## config.mk

```make
export PLATFORM = asap7
export DESIGN_NAME = uart_rx
export DESIGN_NICKNAME = d
export VERILOG_FILES = /design/src/rtl/uart_pkg.sv /design/src/rtl/sync_2ff.sv /design/src/rtl/uart_rx.sv
export SDC_FILE = /design/constraint.sdc
export NUM_CORES = 1
export LEC_CHECK = 0
export ABC_AREA = 1
export BUFFER_PORTS_ARGS = -buffer_cell BUFx4_ASAP7_75t_R
export CAP_MARGIN = 20
export CORE_ASPECT_RATIO = 0.8
export CORE_UTILIZATION = 35
export CORNER = BC
export CTS_BUF_LIST = BUFx8_ASAP7_75t_R
export DETAILED_ROUTE_END_ITERATION = 12
export MAX_ROUTING_LAYER = M5
export SYNTH_ARGS = -nofsm -noshare
export SYNTH_HDL_FRONTEND = slang
export SYNTH_SLANG_ARGS = --single-unit
export TNS_END_PERCENT = 1
```

## constraint.sdc

```tcl
# times in ps, capacitances in fF
create_clock -name clk -period 570 [get_ports clk]
set_clock_uncertainty 5 [all_clocks]
set_input_delay 85.5 -clock clk [delete_from_list [all_inputs] [get_ports clk]]
set_output_delay 85.5 -clock clk [all_outputs]
set_load 2 [all_outputs]
```

## src/rtl/uart_pkg.sv

```systemverilog
// Shared UART definitions: receiver state encoding, default line settings and
// the bit-timing derivation used by both the receiver and the transmitter.
package uart_pkg;

    typedef enum logic [1:0] {
        IDLE  = 2'd0,
        START = 2'd1,
        DATA  = 2'd2,
        STOP  = 2'd3
    } rx_state_t;

    localparam int unsigned DEFAULT_CLK_FREQ  = 50000000;
    localparam int unsigned DEFAULT_BAUD_RATE = 9600;

    // Clocks per bit; valid results lie in 4..65535 so they fit a 16-bit counter.
    function automatic int unsigned bit_period(input int unsigned clk_freq,
                                               input int unsigned baud_rate);
        return clk_freq / baud_rate;
    endfunction

    function automatic int unsigned half_period(input int unsigned clk_freq,
                                                input int unsigned baud_rate);
        return bit_period(clk_freq, baud_rate) / 2;
    endfunction

endpackage

```

## src/rtl/sync_2ff.sv

```systemverilog
// Generic two-flop synchroniser for a single asynchronous input; both flops
// reset to RESET_VAL so an idle-high line does not look like an edge.
module sync_2ff #(
    parameter logic RESET_VAL = 1'b1
) (
    input  logic clk,
    input  logic rst,
    input  logic d,
    output logic q
);

    logic meta;

    always_ff @(posedge clk) begin
        if (rst) begin
            meta <= RESET_VAL;
            q    <= RESET_VAL;
        end else begin
            meta <= d;
            q    <= meta;
        end
    end

endmodule

```

## src/rtl/uart_rx.sv

```systemverilog
// 8N1 UART receiver: synchronises rx, detects the start edge, samples every
// bit at its midpoint and reports each frame with a one-cycle pulse.
module uart_rx
    import uart_pkg::*;
#(
    parameter int unsigned CLK_FREQ  = DEFAULT_CLK_FREQ,
    parameter int unsigned BAUD_RATE = DEFAULT_BAUD_RATE
) (
    input  logic       clk,
    input  logic       rst,
    input  logic       rx,
    output logic [7:0] data,
    output logic       rx_done,
    output logic       frame_err,
    output logic       busy
);

    localparam int unsigned BIT_PERIOD  = bit_period(CLK_FREQ, BAUD_RATE);
    localparam int unsigned HALF_PERIOD = half_period(CLK_FREQ, BAUD_RATE);
    localparam logic [15:0] BIT_LAST    = 16'(BIT_PERIOD - 1);
    localparam logic [15:0] HALF_LAST   = 16'(HALF_PERIOD - 1);

    rx_state_t   state, state_d;
    logic [15:0] clk_count, count_d;
    logic [2:0]  bit_index, index_d;
    logic [7:0]  shift, shift_d;
    logic [7:0]  data_d;
    logic        done_d, ferr_d, busy_d;
    logic        rx_sync, rx_prev;
    logic        start_edge;

    sync_2ff #(.RESET_VAL(1'b1)) u_sync (
        .clk (clk),
        .rst (rst),
        .d   (rx),
        .q   (rx_sync)
    );

    always_ff @(posedge clk) begin
        if (rst) rx_prev <= 1'b1;
        else     rx_prev <= rx_sync;
    end

    // Only a genuine high-to-low transition starts a frame; a stuck-low line never does.
    assign start_edge = rx_prev & ~rx_sync;

    always_ff @(posedge clk) begin
        if (rst) begin
            state     <= IDLE;
            clk_count <= 16'd0;
            bit_index <= 3'd0;
            data      <= 8'h00;
            rx_done   <= 1'b0;
            frame_err <= 1'b0;
            busy      <= 1'b0;
        end else begin
            state     <= state_d;
            clk_count <= count_d;
            bit_index <= index_d;
            data      <= data_d;
            rx_done   <= done_d;
            frame_err <= ferr_d;
            busy      <= busy_d;
        end
    end

    // The shift register only carries payload; it is qualified by the FSM and needs no reset.
    always_ff @(posedge clk) begin
        shift <= shift_d;
    end

    always_comb begin
        state_d = state;
        count_d = clk_count + 16'd1;
        index_d = bit_index;
        shift_d = shift;
        data_d  = data;
        done_d  = 1'b0;
        ferr_d  = 1'b0;
        busy_d  = busy;

        case (state)
            IDLE: begin
                count_d = 16'd0;
                busy_d  = 1'b0;
                if (start_edge) begin
                    state_d = START;
                    busy_d  = 1'b1;
                end
            end

            START: begin
                if (clk_count == HALF_LAST) begin
                    count_d = 16'd0;
                    if (!rx_sync) begin
                        state_d = DATA;
                        index_d = 3'd0;
                    end else begin
                        state_d = IDLE;
                        busy_d  = 1'b0;
                    end
                end
            end

            DATA: begin
                if (clk_count == BIT_LAST) begin
                    count_d = 16'd0;
                    shift_d = {rx_sync, shift[7:1]};
                    index_d = bit_index + 3'd1;
                    if (bit_index == 3'd7) state_d = STOP;
                end
            end

            STOP: begin
                if (clk_count == BIT_LAST) begin
                    count_d = 16'd0;
                    state_d = IDLE;
                    busy_d  = 1'b0;
                    if (rx_sync) begin
                        data_d = shift;
                        done_d = 1'b1;
                    end else begin
                        ferr_d = 1'b1;
                    end
                end
            end

            default: begin
                state_d = IDLE;
                count_d = 16'd0;
                busy_d  = 1'b0;
            end
        endcase
    end

endmodule

```

* Word level (Yosys, flattened, before mapping) *
Index checks and enable logic that the tools add are counted.

storage, ports and cells
  input port bits = 3
  memory bits (writable) = 0
  output and inout bits = 11
  memories kept = 0
  bits in registers = 43
  ROM bits = 0
  latch bits = 0

operators by class
  multiply operators = 0
  eq/ne operators = 13
  multiplexer cells = 21
  bitwise gates (word level) = 4
  $lt $le $gt $ge = 0
  add/sub/neg operators = 2
  reduce and logical (&&, ||, !) cells = 10
  divide/modulo/power cells = 0
  shift-type cells = 0

operator list
  cell                                                    number
  one-hot mux 16 bit (3 select lines)                     1
  two-way mux 16 bit                                      2
  adder 16 x 1 -> 16 bit (second input constant)          1
  == test 16 x 12 -> 1 bit (second input constant)        1
  == test 16 x 13 -> 1 bit (second input constant)        1
  two-way mux 2 bit                                       6
  inequality test 2 bit (second input constant)           6
  two-way mux 3 bit                                       3
  one-hot mux 2 bit (4 select lines)                      1
  AND reduction 4 bit                                     2
  two-way mux 1 bit                                       6
  one-hot mux 3 bit (2 select lines)                      1
  AND reduction 5 bit                                     1
  == test 2 bit (second input constant)                   2
  adder 3 x 1 -> 3 bit (second input constant)            1
  == test 3 bit (second input constant)                   1
  NOT 1 bit                                               3
  one-hot mux 1 bit (3 select lines)                      1
  AND reduction 3 bit                                     1
  nonzero test 3 bit                                      1
  OR reduction 3 bit                                      1
  == test 2 x 1 -> 1 bit (second input constant)          1
  zero test 2 bit                                         1
  inequality test 2 x 1 -> 1 bit (second input constant)  1
  other kinds (4)                                         4

* Longest topological paths before layout *
Gate-level depths: netlist of run 1.

  word-level depth = 4
  mapped depth = 9
  gate-level depth less buffers = 9

* Hierarchy *
A second synthesis of run 1 with hierarchy kept.

second synthesis, totals
  cell total of the unflattened synthesis = 317
  area total of the unflattened synthesis = 38.025 um^2

by module, submodules not included
  module    area each (um^2)  cells an instance  instances  seq. area each (um^2)
  uart_rx   37.004            310                1          11.956
  sync_2ff  1.021             7                  1          0.583

* Least setup slack after synthesis of run 1 *
No wires, ideal clock.

  path type = flip-flop to flip-flop
  from = register clk_count[7]
  to = register clk_count[14]
  arrival time = 181.9 ps
  cell stages (with the launch flop) = 9
  slack = 367.8 ps
  setup time = 15.3 ps
  buffers on the path = 1
  cell sequence = DFFHQNx1 NAND2x1 NOR2x2 NAND3x2 NOR2x2 NOR2x2 OAI21x1 BUFx12f NOR2x2

between the ends
  longest elaborated chain between the ends = 3
  elaborated cells between the ends (all ways) = 6
  classes of those cells = 1 x add/sub; 2 x eq/ne; 3 x mux

RTL lines
  element                                         RTL line                                       text
  start, declared                                 uart_rx.sv:24                                  logic [15:0] clk_count, count_d;
  start signal, assigned                          uart_rx.sv:58                                  clk_count <= count_d;
  adder 16 x 1 -> 16 bit (tied with other cells)  uart_rx.sv:74                                  count_d = clk_count + 16'd1;
  two-way mux 16 bit (on tied branches)           uart_rx.sv:93, uart_rx.sv:106, uart_rx.sv:115
  one-hot mux 16 bit (3 select lines) *           uart_rx.sv:82                                  case (state)

Every way passes the cells marked *; elsewhere a longest branch is shown, timed or not.
A chain may end at the register's enable or synchronous reset.

==> flow_summary.ini, run 1 <==
[power_and_ir_drop]
powerDensity_mw_per_mm2 = 8130
peakVddDrop_mv = 3.22
pwr-share-seq_pct = 43.0
intPower_mw = 0.191
p_clk_share_pct = 29.0
p_comb_share_pct = 28.0
swShare_pct = 37.3
power_switching_mw = 0.113
total_power_mw = 0.304
leakage_nw = 22.3

[synthesis]
synth.area.top_cells = DFFHQNx1 37%, NOR2x1 11%, OAI21x1 6.6%
ys_dominant_reg_cell = DFFHQNx1
post_synth_num_cell_types = 30
ys_seq_elements = 43
synth_cells = 260
postSynthNetCount = 263
ys_top_cells_by_count = 43 x DFFHQNx1, 41 x INVx1, 41 x NOR2x1, 25 x NAND2x1, 19 x OAI21x1
synth_most_common_cell = DFFHQNx1
async_flop_share_pct = 0
synth_top_area_share_pct = 37.2
synth-seq-area-share_pct = 37.2
avgSynthCellArea_um2 = 0.130
synth_area_um2 = 33.7
yosys.area.top_type = DFFHQNx1
ys_warn_count = 1

[sta]
worst_pin_slew_ps = 181
finalSetupViolCount = 0
fin_crit_ps = 259
setup_ws_ps = 311
whs_ps = 27.7
fmax_mhz = 3860
finalSetupTns_ps = 0
rsz0062_at_grt = no
hold_viol_final = 0
slew_headroom_pct = 43.5
fin_crit_sh_pct = 45.5
maxSlewViolCount = 0

[routing]
viasPerCell = 5.38
firstDrtPassIters = 2
drc = 0
wirelength_um = 431
via_count = 1819
antenna_left = 0
routedWlPerCell_um = 1.28
first_iter_violations = 14

[floorplan]
die_h_um = 10.8
fp.coreArea_um2 = 94.2
die_area_um2 = 140
die_width_um = 13.0
pin_count = 14
initial_core_util_pct = 35.8
std_cell_rows = 32

[setup_path]
cpPeakStageDelay_ps = 94
crit_arrival_ps = 278
r2r-end = clk_count[8]
cp.required_ps = 589
cp_cell_sequence = BUFx4, INVx1, OAI21x1, NOR2x1
r2r_start = state[1]
reg2reg_depth = 6
worstSetupPathType = input pin to flip-flop
critical_path.max_fanout = 15
cp_slowest_cell = OAI21x1
cp-start-kind = input pin
reg2reg_slack_ps = 318
crit_path_end_kind = flip-flop
crit_family = compound AO/OA/AOI/OAI gates
cp_num_buf_inv = 2

[final_layout]
fin_area_um2 = 37.4
antennaDiodeCount = 0
final_nets = 276
drive_gt1_share_pct = 27.7
area_growth_pct = 11.0
stdcell_count = 338
finalCoreUtilization_pct = 39.7

[placed_design]
preCtsSetupSlack_ps = 274
postPlaceCellArea_um2 = 36.1
gp_congestion = 0.535
hpwl_um = 329
io_buffer_count = 13
dpl.cell_count = 330

[hold_path]
hp-class = flip-flop to flip-flop
hold_path.startpoint = u_sync.meta
hold_path_depth = 1
whs_endpoint = u_sync.q

[clocking]
cts_buffers = 5
cts_tree = done
cts_resized = 0
cts_setup_buffers = 0
cts_hold_buf = 0
clk_pin_slew_worst_paths_ps = 15
worstSkewPairLatency_ps = 37
clock_path_buffers = 2
cts_root_buf = BUFx8
clock-sinks = 43
h-tree-depth = 2

[grt]
grt_pass1_wl_um = 774
grt_pass1_vias = 1762
gr-total-overflow = 0
grt.total_usage_pct = 5.57
grt_max_degree = 18

[run]
cap_violations = 0

[outcome]
outcome = finished clean
==> registers in the layout, summed over array words and instances (netlist names) <==
signal	count
state	2
busy	1
data	8
shift	8
rx_done	1
u_sync.meta	1
frame_err	1
rx_prev	1
bit_index	3
u_sync.q	1
clk_count	16
==> layout by cell type (no fill, tap or decap), types with 2 or more instances in the layout <==
cell,netlist,layout
NAND3x1,7,7
NAND2x1,25,25
DFFHQNx1,43,43
NAND3x2,2,2
AO21x2,2,2
INVx2,2,2
AO21x1,9,9
XNOR2x2,2,2
AND2x2,13,13
OA21x2,2,2
INVx1,41,41
AOI21x1,7,7
OAI21x1,19,19
AND4x2,2,2
NOR2x1,41,41
XOR2x2,10,10
NOR2x2,13,13
BUFx4,0,13
BUFx8,0,5
AND3x1,5,5
INVx3,1,3
==> kinds of logic (layout without fill, tap and decap cells) <==
group / count (synthesis) / in the layout / synth area share (%)
xor gates and xnor gates: 12 / 12 / 5.71
and+or+nand+nor: 112 / 112 / 35.0
AOI/OAI and AO/OA: 41 / 41 / 13.4
buffers and inverters: 52 / 66 / 8.69
DFF: 43 / 43 / 37.2
==> metal layers <==
layer	part of all wire (%)	wire length [µm]	vias up	GRT usage, %
M7	0	0	-	-
M6	0	0	0	-
M5	3.0	13	0	1.59
M4	3.5	15	14	1.29
M3	45	192	44	7.52
M2	49	210	948	10.6
M1	-	-	813	-
==> how the worst max path moves through the flow <==
stage,from,end,cells after the start
finish,rst,clk_count[8],4
global route,rst,clk_count[8],4
CTS,rst,clk_count[9],4
detailed placement,rst,clk_count[8],4
global placement,rst,clk_count[8],4
floorplan,clk_count[7],clk_count[14],8
==> area by class of cell <==
class                           count  area, µm²
Fill cell                         480       56.8
Multi-Input combinational cell    165       18.3
Sequential cell                    43       12.5
Inverter                           45       2.07
Tap cell                           64       1.87
Timing Repair Buffer               13       1.33
Clock buffer                        5      0.875
Clock inverter                      3      0.496
==> power by group through the flow <==
| stage | clock, mW | combinational (mW) | sequential (mW) |
|---|---|---|---|
| floorplan | 0 | 0.0878 | 0.132 |
| global placement | 0 | 0.0856 | 0.135 |
| detailed placement | 0 | 0.0857 | 0.135 |
| CTS | 0.0898 | 0.0860 | 0.131 |
| global route | 0.0927 | 0.0897 | 0.131 |
| finish | 0.0882 | 0.0852 | 0.131 |
No activity file was read; power rests on OpenSTA's default activity.
==> run 2, diff against run 1 <==
==> constraint.sdc (replaced) <==
# times in ps, capacitances in fF
create_clock -name clk -period 220 [get_ports clk]
set_clock_uncertainty 5 [all_clocks]
set_input_delay 33 -clock clk [delete_from_list [all_inputs] [get_ports clk]]
set_output_delay 33 -clock clk [all_outputs]
set_load 2 [all_outputs]
==> run 2 against run 1 <==
Effect of this change: total power rose to 2.7 times the previous value; register-to-register slack worse by 300 ps; die area unchanged; flip-flop and latch count unchanged; highest routed layer unchanged; worst hold slack worse by 20 ps.
==> flow_summary.ini, run 2 (same netlist as run 1, synthesis figures left out) <==
[setup_path]
cpMostUsedCell = NOR2x2
cp-endpoint = clk_count[7]
cp-start-kind = flip-flop
cp_slowest_cell = DFFHQNx1
crit_arrival_ps = 221
worstSetupPathType = flip-flop to flip-flop
reg2reg_depth = 7
crit_path_end_kind = flip-flop
cpPeakStageDelay_ps = 55
reg2reg_slack_ps = 22
r2r_start = clk_count[0]
cp_cell_sequence = NOR3x2, NAND3x2, NOR2x2, NOR2x2, OAI21x1, BUFx6f, NOR2x2
cp.required_ps = 243
critical_path.max_fanout = 15
startpoint = clk_count[0]
r2r-end = clk_count[7]

[sta]
fmax_mhz = 5050
setup_ws_ps = 22.1
whs_ps = 7.27
finalSetupTns_ps = 0
hold_viol_final = 0
fin_crit_sh_pct = 89.9
rsz0062_at_grt = no
fin_crit_ps = 198
worst_pin_slew_ps = 67.3
finalSetupViolCount = 0
maxSlewViolCount = 0
slew_headroom_pct = 79.0

[grt]
grt_pass1_vias = 1767
grt.total_usage_pct = 5.75
gr-total-overflow = 0
grt_pass1_wl_um = 785
grt_max_degree = 18

[final_layout]
area_growth_pct = 12.7
largest_register_ffs = 16
final_common_cell = DFFHQNx1
drive_gt1_share_pct = 29.3
final_nets = 282
top_register = clk_count
layout_common_cells = 43 x DFFHQNx1, 41 x INVx1, 41 x NOR2x1
reg_top3 = clk_count: 16 flops, data: 8 flops, shift: 8 flops
filler_cell_count = 468
antennaDiodeCount = 0

[floorplan]
std_cell_rows = 32
die_area_um2 = 140
initial_core_util_pct = 35.8
fp.coreArea_um2 = 94.2
pin_count = 14
die_h_um = 10.8
die_width_um = 13.0

[power_and_ir_drop]
leakage_nw = 23.2
powerDensity_mw_per_mm2 = 21300
peakVddDrop_mv = 11.7
total_power_mw = 0.808

[clocking]
cts_root_buf = BUFx8
cts_buffers = 5
cts_setup_buffers = 0
cts_hold_buf = 0
h-tree-depth = 2
clock_path_buffers = 2
cts_resized = 0
worstSkewPairLatency_ps = 37
clk_pin_slew_worst_paths_ps = 14
cts_tree = done
clock-sinks = 43

[routing]
antenna_left = 0
viasPerCell = 5.40
drc = 0
first_iter_violations = 15
wirelength_um = 439
firstDrtPassIters = 2
routedWlPerCell_um = 1.28
via_count = 1858

[placed_design]
io_buffer_count = 13
preCtsSetupSlack_ps = 18.3
hpwl_um = 335
gp_congestion = 0.538

[hold_path]
hp-class = input pin to flip-flop

[outcome]
outcome = finished clean

[run]
cap_violations = 0
-- run 2: worst max-delay path: cells and delay by family (launching register included) --
kind,cells,cell delay (ps)
and+or+nand+nor,5,87
DFF,1,55
AOI/OAI and AO/OA,1,9
buffers and inverters,1,23
-- run 2: cell type report --
type,instances,area (µm²),area share (%)
multi-input combinational,165,18.3,48.0
sequential,43,12.5,33.0
inverter,45,2.07,5.45
timing repair buffer,19,1.91,5.02
tap,64,1.87,4.91
clock buffer,5,0.875,2.30
clock inverter,3,0.496,1.30
-- run 2: how the worst min path moves through the flow --
stage                      startpoint            to  slack [ps]  cells past startpoint
after floorplan           u_sync.meta      u_sync.q          25                      1
after global placement    u_sync.meta      u_sync.q          26                      1
after detailed placement  u_sync.meta      u_sync.q          26                      1
after CTS                         rst  bit_index[2]           7                      2
after global routing              rst  bit_index[2]           7                      2
final                             rst  bit_index[2]           7                      2
-- run 2: routing by layer --
metal	wire, µm	up-vias	track usage [%]	part of all wire (%)
M1	-	825	-	-
M2	219	970	11.4	50
M3	183	50	7.34	42
M4	21	13	1.64	4.8
M5	14	0	1.43	3.2
M6	0	0	-	0
M7	0	-	-	0
-- run 2: per-stage QoR --
stage          utilization (%)  instance area (µm²)  cells
2_1_floorplan                -                 33.7    260
3_3_place_gp              38.9                 36.6    336
3_5_place_dp              38.9                 36.6    336
4_1_cts                   40.3                 38.0    344
5_1_grt                   40.3                 38.0    344
6_report                  40.3                 38.0    344
-- run 2: where the power goes --
group	switching [mW]	total [mW]	leakage [nW]	internal, mW
logic	0.166	0.245	15.3	0.0790
registers	0.0173	0.334	6.99	0.317
clock network	0.116	0.230	0.975	0.114
total	0.299	0.808	23.2	0.509
